==> src/rtl/muldiv_pkg.sv <==
// muldiv_pkg: shared types and constants for the iterative RV32M multiply/divide unit.
// Rev 1.0
`default_nettype none

package muldiv_pkg;

   localparam int XLEN = 32;

   typedef enum logic [2:0] {
      MD_MUL    = 3'b000,
      MD_MULH   = 3'b001,
      MD_MULHSU = 3'b010,
      MD_MULHU  = 3'b011,
      MD_DIV    = 3'b100,
      MD_DIVU   = 3'b101,
      MD_REM    = 3'b110,
      MD_REMU   = 3'b111
   } funct3_e;

   typedef enum logic [1:0] {
      ST_IDLE = 2'd0,
      ST_CALC = 2'd1,
      ST_FIX  = 2'd2,
      ST_DONE = 2'd3
   } state_e;

   localparam logic [XLEN-1:0] ALL_ONES = {XLEN{1'b1}};
   localparam logic [XLEN-1:0] INT_MIN  = {1'b1, {(XLEN-1){1'b0}}};

endpackage

`default_nettype wire

==> src/rtl/muldiv_special.sv <==
// muldiv_special: divide-by-zero / signed-overflow detection and bypass result.
// Rev 1.0
`default_nettype none

module muldiv_special
   import muldiv_pkg::*;
(
   input  logic [2:0]      funct3,
   input  logic [XLEN-1:0] rs1,
   input  logic [XLEN-1:0] rs2,
   output logic            special,
   output logic [XLEN-1:0] result
);

   logic div_zero;
   logic overflow;

   assign div_zero = (rs2 == {XLEN{1'b0}});
   assign overflow = (rs1 == INT_MIN) && (rs2 == ALL_ONES);

   // funct3[1] selects REM over DIV, funct3[0] marks the unsigned flavours.
   always_comb begin
      special = 1'b0;
      result  = {XLEN{1'b0}};
      if (funct3[2]) begin
         if (div_zero) begin
            special = 1'b1;
            result  = funct3[1] ? rs1 : ALL_ONES;
         end else if (overflow && !funct3[0]) begin
            special = 1'b1;
            result  = funct3[1] ? {XLEN{1'b0}} : INT_MIN;
         end
      end
   end

endmodule

`default_nettype wire

==> src/rtl/muldiv_unit.sv <==
// muldiv_unit: iterative RV32M multiply/divide unit (radix-2 shift-add, restoring divide).
// Rev 1.0
`default_nettype none

module muldiv_unit #(
   parameter int XLEN = 32
) (
   input  logic            i_clk,
   input  logic            i_rst,
   input  logic            i_start,
   input  logic            i_kill,
   input  logic [2:0]      i_funct3,
   input  logic [XLEN-1:0] i_rs1_data,
   input  logic [XLEN-1:0] i_rs2_data,
   input  logic [4:0]      i_rd_addr,
   output logic            o_busy,
   output logic            o_valid,
   output logic            o_rd_wren,
   output logic [4:0]      o_rd_addr,
   output logic [XLEN-1:0] o_result
);
   import muldiv_pkg::*;

   state_e            state;
   funct3_e           op;
   logic              neg_res;
   logic [4:0]        count;
   logic [XLEN-1:0]   opnd;
   logic [2*XLEN-1:0] acc;

   logic              a_signed, b_signed, neg_a, neg_b;
   logic [XLEN-1:0]   mag_a, mag_b;
   logic              special;
   logic [XLEN-1:0]   special_result;

   muldiv_special u_special (
      .funct3  (i_funct3),
      .rs1     (i_rs1_data),
      .rs2     (i_rs2_data),
      .special (special),
      .result  (special_result)
   );

   // Signedness per funct3: MUL/MULH/DIV/REM both, MULHSU rs1 only, others unsigned.
   assign a_signed = i_funct3[2] ? ~i_funct3[0] : (i_funct3[1:0] != 2'b11);
   assign b_signed = i_funct3[2] ? ~i_funct3[0] : ~i_funct3[1];
   assign neg_a    = a_signed & i_rs1_data[XLEN-1];
   assign neg_b    = b_signed & i_rs2_data[XLEN-1];
   assign mag_a    = neg_a ? (~i_rs1_data + 1'b1) : i_rs1_data;
   assign mag_b    = neg_b ? (~i_rs2_data + 1'b1) : i_rs2_data;

   logic [XLEN-1:0]   addend;
   logic [XLEN:0]     mul_sum;
   logic [2*XLEN-1:0] mul_next;
   logic [XLEN:0]     div_shift;
   logic [XLEN:0]     div_diff;
   logic [2*XLEN-1:0] div_next;

   // acc = {high/remainder, low/multiplier-or-quotient}; opnd = multiplicand or divisor.
   assign addend    = acc[0] ? opnd : {XLEN{1'b0}};
   assign mul_sum   = {1'b0, acc[2*XLEN-1:XLEN]} + {1'b0, addend};
   assign mul_next  = {mul_sum, acc[XLEN-1:1]};
   assign div_shift = {acc[2*XLEN-1:XLEN], acc[XLEN-1]};
   assign div_diff  = div_shift - {1'b0, opnd};
   assign div_next  = div_diff[XLEN] ? {div_shift[XLEN-1:0], acc[XLEN-2:0], 1'b0}
                                     : {div_diff[XLEN-1:0],  acc[XLEN-2:0], 1'b1};

   logic [2*XLEN-1:0] prod_fix;
   logic [XLEN-1:0]   quo_fix, rem_fix, fix_result;

   assign prod_fix = neg_res ? (~acc + 1'b1) : acc;
   assign quo_fix  = neg_res ? (~acc[XLEN-1:0] + 1'b1) : acc[XLEN-1:0];
   assign rem_fix  = neg_res ? (~acc[2*XLEN-1:XLEN] + 1'b1) : acc[2*XLEN-1:XLEN];

   always_comb begin
      fix_result = prod_fix[XLEN-1:0];
      case (op)
         MD_MULH, MD_MULHSU, MD_MULHU: fix_result = prod_fix[2*XLEN-1:XLEN];
         MD_DIV, MD_DIVU:              fix_result = quo_fix;
         MD_REM, MD_REMU:              fix_result = rem_fix;
         default:                      fix_result = prod_fix[XLEN-1:0];
      endcase
   end

   always_ff @(posedge i_clk or negedge i_rst) begin
      if (!i_rst) begin
         state     <= ST_IDLE;
         op        <= MD_MUL;
         neg_res   <= 1'b0;
         count     <= 5'd0;
         opnd      <= {XLEN{1'b0}};
         acc       <= {(2*XLEN){1'b0}};
         o_valid   <= 1'b0;
         o_rd_addr <= 5'd0;
         o_result  <= {XLEN{1'b0}};
      end else begin
         o_valid <= 1'b0;
         if (i_kill && state != ST_IDLE) begin
            state <= ST_IDLE;
         end else begin
            case (state)
               ST_IDLE: begin
                  if (i_start && !i_kill) begin
                     op        <= funct3_e'(i_funct3);
                     o_rd_addr <= i_rd_addr;
                     // REM takes the dividend's sign; everything else the XOR of both.
                     neg_res   <= (i_funct3[2] & i_funct3[1]) ? neg_a : (neg_a ^ neg_b);
                     opnd      <= i_funct3[2] ? mag_b : mag_a;
                     acc       <= {{XLEN{1'b0}}, (i_funct3[2] ? mag_a : mag_b)};
                     count     <= 5'd31;
                     if (special) begin
                        o_result <= special_result;
                        o_valid  <= 1'b1;
                        state    <= ST_DONE;
                     end else begin
                        state <= ST_CALC;
                     end
                  end
               end
               ST_CALC: begin
                  acc   <= op[2] ? div_next : mul_next;
                  count <= count - 5'd1;
                  if (count == 5'd0) begin
                     state <= ST_FIX;
                  end
               end
               ST_FIX: begin
                  o_result <= fix_result;
                  o_valid  <= 1'b1;
                  state    <= ST_DONE;
               end
               default: begin
                  state <= ST_IDLE;
               end
            endcase
         end
      end
   end

   assign o_busy    = (state != ST_IDLE);
   assign o_rd_wren = o_valid;

endmodule

`default_nettype wire

==> config.mk <==
export PLATFORM = ihp-sg13g2
export DESIGN_NAME = muldiv_unit
export DESIGN_NICKNAME = d
export VERILOG_FILES = /design/src/rtl/muldiv_pkg.sv /design/src/rtl/muldiv_special.sv /design/src/rtl/muldiv_unit.sv
export SDC_FILE = /design/constraint.sdc
export NUM_CORES = 1
export LEC_CHECK = 0
export BUFFER_PORTS_ARGS = -buffer_cell sg13g2_buf_2
export CAP_MARGIN = 20
export CORE_MARGIN = 30
export CORE_UTILIZATION = 45
export CTS_CLUSTER_SIZE = 6
export DETAILED_ROUTE_END_ITERATION = 6
export GPL_TIMING_DRIVEN = 0
export HOLD_SLACK_MARGIN = 0.15
export PLACE_DENSITY = 0.6
export SLEW_MARGIN = 20
export SYNTH_ARGS = -nofsm -noshare
export SYNTH_HDL_FRONTEND = slang
export SYNTH_HIERARCHICAL = 1
export SYNTH_SLANG_ARGS = --single-unit
==> constraint.sdc <==
create_clock -name i_clk -period 5.18 [get_ports i_clk]
set_input_delay 0.259 -clock i_clk [delete_from_list [all_inputs] [get_ports i_clk]]
set_output_delay 0.259 -clock i_clk [all_outputs]
set_load 0.02 [all_outputs]
## Word-level counts from Yosys, hierarchy flattened

Cells that the tools add are included.
Widths: inputs -> output; s select.

- Register bits: 145
- Input port bits: 76
- Output and inout port bits: 40
- Word-level logic and storage cells: 102

- $add $sub $neg: 8
- Equality and inequality tests: 16
- Muxes and demuxes: 38
- Bitwise operators: 12
- Reductions and logical operators: 19

Operator list:

| operator | count |
|---|---|
| $mux 32 | 14 |
| $mux 64 | 4 |
| $add 32x1->32 const B | 4 |
| $not 32->32 | 4 |
| $pmux 64 s2 | 1 |
| $pmux 32 s3 | 1 |
| $add 64x1->64 const B | 1 |
| $eq 32x32->1 const B | 2 |
| $not 64->64 | 1 |
| $pmux 32 s2 | 1 |
| $add 32x32->33 | 1 |
| $sub 33x32->33 | 1 |
| $logic_not 32->1 | 1 |
| $eq 3x3->1 const B | 4 |
| $pmux 5 s2 | 1 |
| $mux 1 | 9 |
| $mux 2 | 4 |
| $eq 3x2->1 const B | 2 |
| $ne 2x2->1 const B | 3 |
| $ne 3x3->1 const B | 2 |
| $pmux 2 s3 | 1 |
| $reduce_and 3->1 | 2 |
| $reduce_bool 2->1 | 3 |
| $logic_not 5->1 | 1 |
| 16 further kinds | 25 |

## Logic depth before layout (Yosys ltp)

Gate-level depths: netlist (run 1).

- Word-level depth: 10
- Mapped depth: 20
- Mapped depth without buffers: 13

## Cells and area by module

The synthesis (run 1) kept the hierarchy.

Modules (own cells, without submodules):

| module | times used | cells each | area each (µm²) | sequential area each (µm²) |
|---|---|---|---|---|
| muldiv_unit | 1 | 2445 | 29243.8 | 7103.4 |
| muldiv_special | 1 | 108 | 1130.3 | 0.0 |

## Worst setup path before layout (run 1)

No wires, ideal clock.

- Path kind: register to register
- Start: register acc[32]
- End: register acc[60]
- Setup time: 132 ps
- Arrival: 2092 ps
- Data required time: 5048 ps
- Setup slack: 2957 ps
- Cell stages (with the launch flop): 19
- Buffers on the path: 6
- Clock period less this slack: 2223 ps
- Cells stage by stage: dfrbpq_1 > buf_2 > buf_8 > and2_1 > buf_4 > a221oi_1 > a221oi_1 > a221oi_1 > buf_2 > or4_1 > buf_4 > a21o_1 > buf_2 > a21o_1 > o21ai_1 > a21oi_2 > a21oi_1 > a21o_1 > nand4_1

- Word-level cells in the longest chain between the ends: 4
- Elaborated cells on any way between the ends: 5
- Those cells by class: add/sub (2); mux (3)

RTL lines:

| element | RTL line | RTL |
|---|---|---|
| start: declaration | muldiv_unit.sv:29 | `logic [2*XLEN-1:0] acc;` |
| start signal: assignment | muldiv_unit.sv:92 | `acc <= {(2*XLEN){1'b0}};` |
| start signal: assignment | muldiv_unit.sv:109 | `acc <= {{XLEN{1'b0}}, (i_funct3[2] ? mag_a : mag_b)};` |
| start signal: assignment | muldiv_unit.sv:121 | `acc <= op[2] ? div_next : mul_next;` |
| $sub 33x32->33 | muldiv_unit.sv:64 | `assign div_diff = div_shift - {1'b0, opnd};` |
| $mux 64 | muldiv_unit.sv:65 | `assign div_next = div_diff[XLEN] ? {div_shift[XLEN-1:0], acc[XLEN-2:0], 1'b0}` |
| $mux 64 (*) | muldiv_unit.sv:121 |  |
| $pmux 64 s2 (*) | muldiv_unit.sv:101 | `case (state)` |

Mark *: on every way between the ends. The rest lies on a longest branch, timed or not.
A chain may end at the register's enable or synchronous reset.

## Worst setup path after layout (run 1)

- Start: register acc[0]
- End: register o_result[0]

- Word-level cells in the longest chain between the ends: 5
- Elaborated cells on any way between the ends: 8
- Those cells by class: add/sub (2); mux (4); bitwise (2)

RTL lines:

| element | RTL line | RTL |
|---|---|---|
| $not 64->64 / $not 32->32 (equally long branches) | muldiv_unit.sv:71, muldiv_unit.sv:72 |  |
| $add 64x1->64 / $add 32x1->32 (equally long branches) | muldiv_unit.sv:71, muldiv_unit.sv:72 |  |
| $mux 64 / $mux 32 (equally long branches) | muldiv_unit.sv:71, muldiv_unit.sv:72 |  |
| $pmux 32 s3 (*) | muldiv_unit.sv:77 | `case (op)` |
| $pmux 32 s2 (*) | muldiv_unit.sv:101 |  |
| end signal: assignment | muldiv_unit.sv:95 | `o_result <= {XLEN{1'b0}};` |
| end signal: assignment | muldiv_unit.sv:112 | `o_result <= special_result;` |
| end signal: assignment | muldiv_unit.sv:128 | `o_result <= fix_result;` |
| end: declaration | muldiv_unit.sv:20 | `output logic [XLEN-1:0] o_result` |

Marks and branches as above.

==> Implementation_results.wiki, run 1 <==
{| class="wikitable"
! Metric !! Value
|-
| Mean area per synthesized cell || 11.90 um^2
|-
| Start point of the worst hold path || i_rs1_data[26]
|-
| Root buffer cell || sg13g2_buf_8
|-
| Inserted tap cell count || 0
|-
| Number of input and output port buffers inserted || 114
|-
| Metal2 wire length || 47,710 um
|-
| Leakage power figure || between 2000 and 2500 nW
|-
| Slew Limit Fails || 0
|-
| Critical path cell sequence || buf_4, buf_1, buf_2, buf_1, buf_2, buf_1, buf_2, buf_1, buf_2, buf_1, buf_2, buf_1, buf_2, buf_1, buf_1, buf_1, buf_1, buf_1, a21oi_1, nor2_1, a21oi_1, o21ai_1
|-
| Final Hold Vio Count || 0
|-
| Finished Cell Area || 34,580 um^2
|-
| Remaining max-slew budget at the tightest pin || 0.7939
|-
| Sequential cell area fraction in the yosys report || 0.2339
|-
| Clock tree sinks || 145
|-
| Final Core Density || 0.5191
|-
| Share of layout cells above drive strength 1 || 0.1088
|-
| Top Ports || 116
|-
| Synth warnings || 4
|-
| Die Footprint || around 100,000 um^2
|-
| Final TNS setup || 0 ns
|-
| Number of vias after detailed routing || 21,190
|-
| RePlAce Congestion || 0.5625
|-
| Drt via density || 7.204
|-
| Clock share of power || 0.151
|-
| Post-DP Area || 32,880 um^2
|-
| Count of endpoints failing setup in the final report || 0
|-
| Worst-path cell with the longest stage delay || sg13g2_buf_1
|-
| Power per Cell Area || 268.9 nW/um^2
|-
| Seq pwr share || 0.245
|-
| Setup slack, reg-to-reg || between 0.2 and 0.3 ns
|-
| Antenna violations before repair || 0
|-
| Cell count of the worst reg-to-reg path || 22
|-
| Worst min-delay path class || in2reg
|-
| Clock tree from TritonCTS || done
|-
| Top cells by area in the synthesized netlist || sg13g2_dfrbpq_1 (23%), sg13g2_o21ai_1 (8.4%), sg13g2_a21oi_1 (7.2%)
|-
| Critical path class || reg2reg
|-
| Largest fanout on the critical path || 8
|-
| Insertion delay of the later-clocked pin in the worst-skew pair || ~0.40 ns
|-
| HPWL after DPL || 93,550 um
|-
| Hold-critical path endpoint || acc[26]
|-
| Antenna fix cells || 0
|-
| Overall fraction of global-route tracks in use || 0.1404
|-
| Setup Slack @ Placement || 0.3204 ns
|-
| Max-fanout violation count || 1
|-
| Total placed cells including tap cells || 2,870
|-
| Number of rows created at floorplan || 68
|-
| Clock transition time at the flip-flop clock pins of the worst setup and hold paths || 0.03 ns
|-
| Routed WL || between 100,000 and 150,000 um
|-
| Maximum number of pins on one net before global-route repair || 17
|-
| Share of Yosys cell area claimed by the top area cell type || 0.2339
|-
| Max Used Layer || Metal5
|-
| Ratio of final minimum period to clock period || 0.9461
|-
| Antenna Violating Nets Remaining || 0
|-
| Number of synthesized register bits || 145
|-
| Synth Cell Area || 30,380 um^2
|-
| Internal power summed over all cells || around 5.1 mW
|-
| Number of global-route vias before repair || 19,740
|-
| Start of the worst register-to-register path || acc[0]
|-
| Worst setup skew after layout || 0.01183 ns
|-
| Worst stage delay on the critical path || 0.35 ns
|-
| Total Power || between 9 and 10 mW
|-
| CP Data Arrival Time || 5.15 ns
|-
| Portion of total power attributed to combinational logic || 0.604
|-
| DIE HEIGHT || 319.8 um
|-
| Number of buffers added by the clock tree synthesis step || 49
|-
| Cell count after synthesis || 2,553
|-
| Most common cell in the synthesized netlist || sg13g2_o21ai_1
|-
| Final Worst Setup Slack || 0.2791 ns
|-
| Average routed wire per standard cell || 38.20 um
|-
| Final worst hold slack || around 0.2 ns
|-
| Actual slew at the worst max-slew pin || 0.5169 ns
|-
| Core region area || around 67,000 um^2
|-
| CP Buf/Inv Count || 18
|-
| Nets || 3,004
|-
| Kind of start point of the critical path || flop
|-
| CP required || 5.43 ns
|-
| Minimum clock period || between 4 and 5 ns
|-
| Switching component of the power || roughly 4.2 mW
|-
| Most instantiated cells after synthesis || sg13g2_o21ai_1 (282), sg13g2_a21oi_1 (242), sg13g2_nand2_1 (237)
|-
| Total congestion overflow after global routing || 0
|-
| Metal3 routed WL || 48,640 um
|-
| Cell type with the highest aggregate area in the netlist || sg13g2_dfrbpq_1
|-
| CP top delay family || buffers and inverters
|-
| Post-synth net total || 2,629
|-
| Global-route wire length before repair || 158,700 um
|-
| Number of standard cells in the layout, taps in and fillers out || 2,941
|-
| Max Buffers Root-to-Sink || 3
|-
| Number of H-tree levels || 5
|-
| Violations in the final reports || fanout limit
|-
| Routed Metal4 length || 15,650 um
|-
| Worst voltage drop across the vdd grid || 0.005637 V
|-
| Worst Setup End Kind || flop
|-
| Drt drc || 0
|-
| RSZ-0062 raised after global routing || false
|-
| Most numerous cell on the critical path || sg13g2_buf_1
|-
| Switching Fraction || 0.4546
|-
| Number of unique standard cell types used by synthesis || 39
|-
| Effective utilization at floorplan || 0.4559
|-
| Number of detailed-routing iterations run before antenna repair || 5
|-
| Number of max-cap violations || 0
|-
| Status || finished with violations
|-
| Iteration-0 DRC Markers || 1,917
|-
| Capturing point of the worst reg2reg path || o_result[0]
|-
| Syn-to-layout area delta || 13.85%
|-
| Highest clock rate || between 0.2 and 0.25 GHz
|-
| Die span in x || 319.8 um
|-
| CP Launch Point || acc[0]
|-
| Count of cells along the worst hold path || 3
|-
| Top_reg_cell synth || sg13g2_dfrbpq_1
|}
power by group through the flow:
stage	clock network, mW	logic [mW]	registers (mW)
floorplan	0	3.55	2.31
global placement	0	5.06	2.29
detailed placement	0	5.43	2.29
CTS	1.40	5.47	2.27
global route	1.46	6.05	2.30
finish	1.40	5.62	2.28
state kept, by name (all words and copies together) (netlist names):
name,cells
o_rd_addr,5
state,2
neg_res,1
op,3
count,5
o_rd_wren,1
acc,64
o_result,32
opnd,32
worst min-delay path, delay by kind of cell:
kind	cells	cell delay, ns
compound gates	1	0.06
buf+inv	1	0.10
xor+xnor	1	0.14
placed cells by master (no fill, tap or decap), drive strengths merged:
cell / n
a21o: 43
and2: 58
nor2: 231
nand3b: 7
nor2b: 45
o21ai: 282
xor2: 58
xnor2: 144
or2: 30
or3: 8
mux2: 47
nand3: 88
inv: 136
and3: 20
a221oi: 50
a21oi: 273
or4: 13
and4: 8
nand2: 238
nand2b: 52
a22oi: 67
nand4: 50
nor4: 48
buf: 700
dlygate4sd2: 1
nor3: 92
dfrbpq: 145
dlygate4sd3: 7
what timing repair did:
item | 4_1_cts | 5_1_grt
resized for setup | 0 | 0
setup buffers | 0 | 0
endpoints found under the hold margin | 7 | 0
hold buffers | 7 | 0
how the worst max path moves through the flow:
| stage | end | slack (ns) | depth (start not counted) |
|---|---|---|---|
| floorplan | acc[60] | 2.96 | 18 |
| global placement | o_result[0] | 2.09 | 13 |
| detailed placement | o_result[0] | 0.32 | 22 |
| CTS | o_result[0] | 0.29 | 22 |
| global route | acc[39] | 0.01 | 22 |
| finish | o_result[0] | 0.28 | 22 |
kinds of logic (layout without fill, tap and decap cells):
| group | after synthesis | in the layout | synth area share |
|---|---|---|---|
| and+or+nand+nor | 988 | 988 | 0.2845 |
| muxes | 47 | 47 | 0.02814 |
| AOI/OAI and AO/OA | 715 | 715 | 0.2371 |
| DFF | 145 | 145 | 0.2339 |
| xor gates and xnor gates | 202 | 202 | 0.09653 |
| buffers and inverters | 456 | 844 | 0.1199 |
layout make-up:
class                      instances  area [um^2]
buffer                           335         2977
clock buffer                      49         1504
clock inverter                    15        81.65
fill                            4148        32040
inverter                         121        664.1
multi-input combinational       1952        19630
sequential                       145         7103
timing repair buffer             324         2622
layer usage:
layer   track usage  vias up
Metal1            -     9575
Metal4      0.02754       63
Metal5            0        -
Metal2       0.3299    10010
Metal3       0.2180     1538
Power figures use the tool's default switching activity.
==> run 2, diff against run 1 <==
--- a/config.mk
+++ b/config.mk
@@ -7,13 +7,15 @@
 export LEC_CHECK = 0
 export BUFFER_PORTS_ARGS = -buffer_cell sg13g2_buf_2
 export CAP_MARGIN = 20
+export CELL_PAD_IN_SITES_DETAIL_PLACEMENT = 1
+export CELL_PAD_IN_SITES_GLOBAL_PLACEMENT = 1
 export CORE_MARGIN = 30
 export CORE_UTILIZATION = 45
 export CTS_CLUSTER_SIZE = 6
 export DETAILED_ROUTE_END_ITERATION = 6
 export GPL_TIMING_DRIVEN = 0
 export HOLD_SLACK_MARGIN = 0.15
-export PLACE_DENSITY = 0.6
+export PLACE_DENSITY = 0.76
 export SLEW_MARGIN = 20
 export SYNTH_ARGS = -nofsm -noshare
 export SYNTH_HDL_FRONTEND = slang
==> Implementation_results.wiki, run 2 (same netlist as run 1, synthesis figures left out) <==
{| class="wikitable"
! Metric !! Value
|-
| Antenna fix cells || 0 (unchanged)
|-
| Inserted tap cell count || 0 (unchanged)
|-
| Minimum clock period || 4.875 ns (was 4.901 ns)
|-
| Max reg flops || 64 (unchanged)
|-
| Core region area || 66,620 um^2 (unchanged)
|-
| Most frequent cells in the layout || sg13g2_buf_1 (429), sg13g2_o21ai_1 (282), sg13g2_a21oi_1 (242) (was sg13g2_buf_1 (430), sg13g2_o21ai_1 (282), sg13g2_a21oi_1 (242))
|-
| Effective utilization at floorplan || 0.4559 (unchanged)
|-
| Worst setup skew after layout || 0.01059 ns (was 0.01183 ns)
|-
| Syn-to-layout area delta || 13.83% (was 13.85%)
|-
| Number of standard cells in the layout, taps in and fillers out || 2,941 (unchanged)
|-
| Routed WL || 120,800 um (was 112,300 um)
|-
| Number of H-tree levels || 5 (unchanged)
|-
| Global-route wire length before repair || 170,500 um (was 158,700 um)
|-
| Remaining max-slew budget at the tightest pin || 0.7802 (was 0.7939)
|-
| Top Ports || 116 (unchanged)
|-
| Overall fraction of global-route tracks in use || 0.1503 (was 0.1404)
|-
| # Post-CTS Setup Buffers || 0 (unchanged)
|-
| Maximum number of pins on one net before global-route repair || 17 (unchanged)
|-
| Worst stage delay on the critical path || 0.32 ns (was 0.35 ns)
|-
| Clock tree sinks || 145 (unchanged)
|-
| Drt via density || 7.292 (was 7.204)
|-
| Count of endpoints failing setup in the final report || 0 (unchanged)
|-
| Final Hold Vio Count || 0 (unchanged)
|-
| Violations in the final reports || fanout limit (unchanged)
|-
| Number of max-cap violations || 0 (unchanged)
|-
| Worst min-delay path class || in2reg (unchanged)
|-
| HPWL after DPL || 101,200 um (was 93,550 um)
|-
| Worst-path cell with the longest stage delay || sg13g2_buf_1 (unchanged)
|-
| Kind of start point of the critical path || flop (unchanged)
|-
| Total congestion overflow after global routing || 0 (unchanged)
|-
| Nets || 3,004 (unchanged)
|-
| Power per Cell Area || 273.5 nW/um^2 (was 268.9 nW/um^2)
|-
| Share of layout cells above drive strength 1 || 0.1095 (was 0.1088)
|-
| Commonest non-fill, non-tap cell in the layout || sg13g2_buf_1 (unchanged)
|-
| Largest regs || acc x64, o_result x32, opnd x32 (unchanged)
|-
| CP Data Arrival Time || 5.12 ns (was 5.15 ns)
|-
| Average routed wire per standard cell || 41.09 um (was 38.20 um)
|-
| Largest fanout on the critical path || 8 (unchanged)
|-
| Number of global-route vias before repair || 20,430 (was 19,740)
|-
| Number of buffers added by the clock tree synthesis step || 49 (unchanged)
|-
| Register with the highest flop count || acc (unchanged)
|-
| Worst Setup End Kind || flop (unchanged)
|-
| Status || finished with violations (unchanged)
|-
| Clock transition time at the flip-flop clock pins of the worst setup and hold paths || 0.03 ns (about the same)
|-
| Drt drc || 0 (unchanged)
|-
| Root buffer cell || sg13g2_buf_8 (unchanged)
|-
| Number of input and output port buffers inserted || 114 (unchanged)
|-
| Number of rows created at floorplan || 68 (unchanged)
|-
| Antenna violations before repair || 0 (unchanged)
|-
| Critical path cell sequence || buf_4, buf_1, buf_2, buf_1, buf_2, buf_1, buf_2, buf_1, buf_2, buf_1, buf_2, buf_1, buf_2, buf_1, buf_1, buf_2, buf_1, buf_2, a21oi_1, nor2_1, a21oi_1, o21ai_1 (was buf_4, buf_1, buf_2, buf_1, buf_2, buf_1, buf_2, buf_1, buf_2, buf_1, buf_2, buf_1, buf_2, buf_1, buf_1, buf_1, buf_1, buf_1, a21oi_1, nor2_1, a21oi_1, o21ai_1)
|-
| Number of vias after detailed routing || 21,450 (was 21,190)
|-
| Slew Limit Fails || 0 (unchanged)
|-
| Clock tree from TritonCTS || done (unchanged)
|-
| Max-fanout violation count || 1 (unchanged)
|-
| Ratio of final minimum period to clock period || 0.9410 (was 0.9461)
|-
| CP required || 5.42 ns (was 5.43 ns)
|-
| DIE HEIGHT || 319.8 um (unchanged)
|-
| RSZ-0062 raised after global routing || false (unchanged)
|-
| Critical path class || reg2reg (unchanged)
|-
| Highest clock rate || 0.2051 GHz (was 0.2040 GHz)
|-
| Most numerous cell on the critical path || sg13g2_buf_1 (unchanged)
|-
| Insertion delay of the later-clocked pin in the worst-skew pair || 0.39 ns (was 0.40 ns)
|-
| Iteration-0 DRC Markers || 1,940 (was 1,917)
|-
| Die Footprint || 102,300 um^2 (unchanged)
|-
| Number of detailed-routing iterations run before antenna repair || 5 (unchanged)
|-
| Max Buffers Root-to-Sink || 3 (unchanged)
|-
| Die span in x || 319.8 um (unchanged)
|-
| Total placed cells including tap cells || 2,871 (was 2,870)
|-
| CP top delay family || buffers and inverters (unchanged)
|-
| Worst voltage drop across the vdd grid || 0.005921 V (was 0.005637 V)
|-
| CP Buf/Inv Count || 18 (unchanged)
|-
| RePlAce Congestion || 0.5566 (was 0.5625)
|-
| Number of fill cells in the layout || 5,097 (was 4,148)
|-
| Leakage power figure || 1857 nW (was 2145 nW)
|-
| Final TNS setup || 0 ns (unchanged)
|-
| Antenna Violating Nets Remaining || 0 (unchanged)
|-
| Actual slew at the worst max-slew pin || 0.5510 ns (was 0.5169 ns)
|}
==> run 2: report_power, final <==
group	switching, mW	internal (mW)
registers	0.119	2.16
clock network	0.480	0.927
logic	3.79	1.99
==> run 2: worst paths after layout <==
path                                start      endpoint  slack, ns  depth (start not counted)
setup / recovery                   acc[0]   o_result[0]       0.31                         22
hold / removal             i_rs1_data[26]       acc[26]       0.20                          3
setup reg to reg                   acc[0]   o_result[0]       0.31                         22
hold reg to reg               o_result[5]   o_result[5]       0.28                          2
max in group asynchronous           i_rst  o_result[31]       3.55                          7
min in group asynchronous           i_rst      opnd[21]       0.34                          2
==> run 2: area by class of cell <==
| cell class | instances | area, um^2 | share of cell area |
|---|---|---|---|
| clock buffers | 49 | 1504 | 0.04350 |
| multi-input cells | 1952 | 19630 | 0.5677 |
| flip-flops and latches | 145 | 7103 | 0.2054 |
| inverters | 121 | 664.1 | 0.01920 |
| clock inverters | 15 | 81.65 | 0.002361 |
| plain buffers | 335 | 2977 | 0.08611 |
| repair buffers | 324 | 2616 | 0.07566 |
==> run 2: routing by layer <==
metal | GRT usage | wire length [um] | up-vias
Metal5 | 0 | 161 | -
Metal3 | 0.2251 | 51110 | 1345
Metal1 | - | - | 9586
Metal2 | 0.3656 | 54780 | 10480
Metal4 | 0.02783 | 14800 | 34
==> run 2: worst register-to-register path, stage delays in order (launching register included) <==
cell	delay (ns)
sg13g2_dfrbpq_1	0.17
sg13g2_buf_4	0.10
sg13g2_buf_1	0.28
sg13g2_buf_2	0.19
sg13g2_buf_1	0.18
sg13g2_buf_2	0.16
sg13g2_buf_1	0.22
sg13g2_buf_2	0.17
sg13g2_buf_1	0.25
sg13g2_buf_2	0.19
sg13g2_buf_1	0.30
sg13g2_buf_2	0.20
sg13g2_buf_1	0.21
sg13g2_buf_2	0.18
sg13g2_buf_1	0.32
sg13g2_buf_1	0.26
sg13g2_buf_2	0.25
sg13g2_buf_1	0.22
sg13g2_buf_2	0.27
sg13g2_a21oi_1	0.12
sg13g2_nor2_1	0.16
sg13g2_a21oi_1	0.18
sg13g2_o21ai_1	0.14
==> run 2: metrics by stage <==
step           instance area (um^2)  setup slack (ns)  hold WS (ns)    util  total power [mW]
4_1_cts                       34580            0.1214        0.1544  0.5190             9.275
2_1_floorplan                 30380             2.957        0.2701       -             5.857
5_1_grt                       34580            0.1388        0.1631  0.5190             9.920
3_3_place_gp                  31410             1.955        0.2745  0.4715             7.366
6_report                      34580            0.3054        0.1971  0.5190             9.458
3_5_place_dp                  32890            0.1631        0.2798  0.4937             7.842
==> run 2: repair_timing <==
action,in CTS,in global routing
hold buffers,6,0
endpoints found under the hold margin,6,0
endpoints found under the setup margin,0,1
resized for setup,0,2
==> run 3, diff against run 2 <==
--- a/config.mk
+++ b/config.mk
@@ -9,6 +9,7 @@
 export CAP_MARGIN = 20
 export CELL_PAD_IN_SITES_DETAIL_PLACEMENT = 1
 export CELL_PAD_IN_SITES_GLOBAL_PLACEMENT = 1
+export CORE_ASPECT_RATIO = 0.7
 export CORE_MARGIN = 30
 export CORE_UTILIZATION = 45
 export CTS_CLUSTER_SIZE = 6
==> Implementation_results.wiki, run 3 (same netlist as run 1, synthesis figures left out) <==
{| class="wikitable"
! Metric !! Value
|-
| Global-route wire length before repair || 177,400 um (was 170,500 um)
|-
| Slew Limit Fails || 0 (unchanged)
|-
| Syn-to-layout area delta || 16.15% (was 13.83%)
|-
| Worst voltage drop across the vdd grid || 0.003216 V (was 0.005921 V)
|-
| Number of H-tree levels || 5 (unchanged)
|-
| Minimum clock period || 4.939 ns (was 4.875 ns)
|-
| Number of global-route vias before repair || 20,730 (was 20,430)
|-
| Kind of start point of the critical path || flop (unchanged)
|-
| Critical path class || reg2reg (unchanged)
|-
| Most frequent cells in the layout || sg13g2_buf_1 (428), sg13g2_o21ai_1 (282), sg13g2_a21oi_1 (242) (was sg13g2_buf_1 (429), sg13g2_o21ai_1 (282), sg13g2_a21oi_1 (242))
|-
| Final worst hold slack || 0.2578 ns (was 0.1971 ns)
|-
| Ratio of final minimum period to clock period || 0.9535 (was 0.9410)
|-
| Number of detailed-routing iterations run before antenna repair || 5 (unchanged)
|-
| Inserted tap cell count || 0 (unchanged)
|-
| Commonest non-fill, non-tap cell in the layout || sg13g2_buf_1 (unchanged)
|-
| Maximum number of pins on one net before global-route repair || 17 (unchanged)
|-
| Nets || 3,003 (was 3,004)
|-
| Core region area || 66,810 um^2 (was 66,620 um^2)
|-
| Critical path cell sequence || buf_4, buf_2, buf_2, buf_1, buf_2, buf_1, buf_2, buf_1, buf_2, buf_1, buf_2, buf_1, buf_2, buf_1, buf_1, buf_2, buf_1, buf_2, a21oi_1, nor2_1, a21oi_1, o21ai_1 (was buf_4, buf_1, buf_2, buf_1, buf_2, buf_1, buf_2, buf_1, buf_2, buf_1, buf_2, buf_1, buf_2, buf_1, buf_1, buf_2, buf_1, buf_2, a21oi_1, nor2_1, a21oi_1, o21ai_1)
|-
| Most numerous cell on the critical path || sg13g2_buf_2 (was sg13g2_buf_1)
|-
| CP Buf/Inv Count || 18 (unchanged)
|-
| Actual slew at the worst max-slew pin || 0.6083 ns (was 0.5510 ns)
|-
| Antenna Violating Nets Remaining || 0 (unchanged)
|-
| Final Core Density || 0.5281 (was 0.5190)
|-
| Number of vias after detailed routing || 20,940 (was 21,450)
|-
| RSZ-0062 raised after global routing || false (unchanged)
|-
| Highest clock rate || 0.2025 GHz (was 0.2051 GHz)
|-
| Number of rows created at floorplan || 57 (was 68)
|-
| Routed WL || 126,500 um (was 120,800 um)
|-
| Average routed wire per standard cell || 43.02 um (was 41.09 um)
|-
| CP Data Arrival Time || 5.11 ns (was 5.12 ns)
|-
| Share of layout cells above drive strength 1 || 0.1099 (was 0.1095)
|-
| Die Footprint || 102,800 um^2 (was 102,300 um^2)
|-
| Worst min-delay path class || in2reg (unchanged)
|-
| Final Hold Vio Count || 0 (unchanged)
|-
| CP top delay family || buffers and inverters (unchanged)
|-
| Top Ports || 116 (unchanged)
|-
| Largest fanout on the critical path || 8 (unchanged)
|-
| Leakage power figure || 1863 nW (was 1857 nW)
|-
| HPWL after DPL || 104,400 um (was 101,200 um)
|-
| Die span in x || 370.5 um (was 319.8 um)
|-
| Power per Cell Area || 287.8 nW/um^2 (was 273.5 nW/um^2)
|-
| Number of standard cells in the layout, taps in and fillers out || 2,940 (was 2,941)
|-
| CP required || 5.35 ns (was 5.42 ns)
|-
| Root buffer cell || sg13g2_buf_16 (was sg13g2_buf_8)
|-
| Max Buffers Root-to-Sink || 3 (unchanged)
|-
| Antenna fix cells || 0 (unchanged)
|-
| Antenna violations before repair || 0 (unchanged)
|-
| Count of endpoints failing setup in the final report || 0 (unchanged)
|-
| Number of input and output port buffers inserted || 114 (unchanged)
|-
| Clock transition time at the flip-flop clock pins of the worst setup and hold paths || 0.02 ns (was 0.03 ns)
|-
| Overall fraction of global-route tracks in use || 0.1560 (was 0.1503)
|-
| Total congestion overflow after global routing || 0 (unchanged)
|-
| Worst-path cell with the longest stage delay || sg13g2_buf_1 (unchanged)
|-
| Violations in the final reports || fanout limit (unchanged)
|-
| Drt drc || 0 (unchanged)
|-
| Status || finished with violations (unchanged)
|-
| Worst Setup End Kind || flop (unchanged)
|-
| Worst stage delay on the critical path || 0.33 ns (was 0.32 ns)
|-
| Clock tree sinks || 145 (unchanged)
|-
| Max reg flops || 64 (unchanged)
|-
| Effective utilization at floorplan || 0.4547 (was 0.4559)
|-
| DIE HEIGHT || 277.4 um (was 319.8 um)
|-
| Worst setup skew after layout || 0.01463 ns (was 0.01059 ns)
|-
| Iteration-0 DRC Markers || 1,779 (was 1,940)
|-
| Clock tree from TritonCTS || done (unchanged)
|-
| Largest regs || acc x64, o_result x32, opnd x32 (unchanged)
|-
| Total placed cells including tap cells || 2,871 (unchanged)
|-
| RePlAce Congestion || 0.5648 (was 0.5566)
|-
| Number of buffers added by the clock tree synthesis step || 49 (unchanged)
|-
| Drt via density || 7.122 (was 7.292)
|-
| Register with the highest flop count || acc (unchanged)
|-
| Total Power || 10.15 mW (was 9.458 mW)
|-
| Insertion delay of the later-clocked pin in the worst-skew pair || 0.31 ns (was 0.39 ns)
|-
| Number of max-cap violations || 0 (unchanged)
|-
| Max-fanout violation count || 1 (unchanged)
|-
| Remaining max-slew budget at the tightest pin || 0.7574 (was 0.7802)
|}
run 3: cell types whose count changed in the layout (fill, tap and decap cells not counted):
| cell | previous run | this run |
|---|---|---|
| sg13g2_buf_1 | 429 | 428 |
| sg13g2_buf_16 | 17 | 50 |
| sg13g2_buf_2 | 182 | 183 |
| sg13g2_buf_8 | 43 | 10 |
| sg13g2_dlygate4sd3_1 | 6 | 5 |
run 3: what timing repair did:
item                                   4_1_cts  5_1_grt
gates cloned                                 0        0
hold buffers                                 5        0
setup endpoints to repair                    1        3
gates resized for setup                      1        2
setup buffers                                0        0
endpoints found under the hold margin        5        0
run 3: per-layer routing:
| layer | up-vias | wire (um) | share of wire | track usage |
|---|---|---|---|---|
| Metal1 | 9565 | - | - | - |
| Metal2 | 10100 | 51050 | 0.40 | 0.3125 |
| Metal3 | 1155 | 65070 | 0.51 | 0.2966 |
| Metal4 | 114 | 7742 | 0.061 | 0.008093 |
| Metal5 | - | 2619 | 0.021 | 0.006954 |
run 3: worst paths after layout:
path,slack [ns],startpoint,cells after the start,to
hold / removal,0.26,i_rs1_data[22],3,acc[22]
setup reg to reg,0.24,acc[0],22,o_result[0]
hold reg to reg,0.29,o_result[24],2,o_result[24]
setup / recovery,0.24,acc[0],22,o_result[0]
min in group asynchronous,0.35,i_rst,2,opnd[22]
max in group asynchronous,3.99,i_rst,4,opnd[0]
run 3: layout make-up:
cell class / instances / area [um^2]
plain buffers: 335 / 2977
clock buffers: 49 / 2223
clock inverters: 15 / 81.65
fillers: 5002 / 31530
inverters: 121 / 664.1
multi-input cells: 1952 / 19630
flip-flops and latches: 145 / 7103
repair buffers: 323 / 2602
run 3: worst reg2reg max path: cells and delay by family, from the launching register on:
kind                   cells  stage delay (ns)
buffers and inverters     18             4.16
AOI/OAI and AO/OA          3             0.38
DFF                        1             0.17
and+or+nand+nor            1             0.09
run 3: power by group:
group          switching (mW)  internal, mW
logic                    3.94          1.99
clock network           0.564          1.38
registers               0.116          2.16
total                    4.62          5.53
run 3: stage by stage:
step	setup TNS [ns]	worst slack, ns	cell area [um^2]
floorplan	0	2.957	30380
global placement	0	1.902	31410
detailed placement	-0.01540	-0.01540	32890
CTS	0	0.1421	35280
global route	0	0.1702	35280
finish	0	0.2410	35280
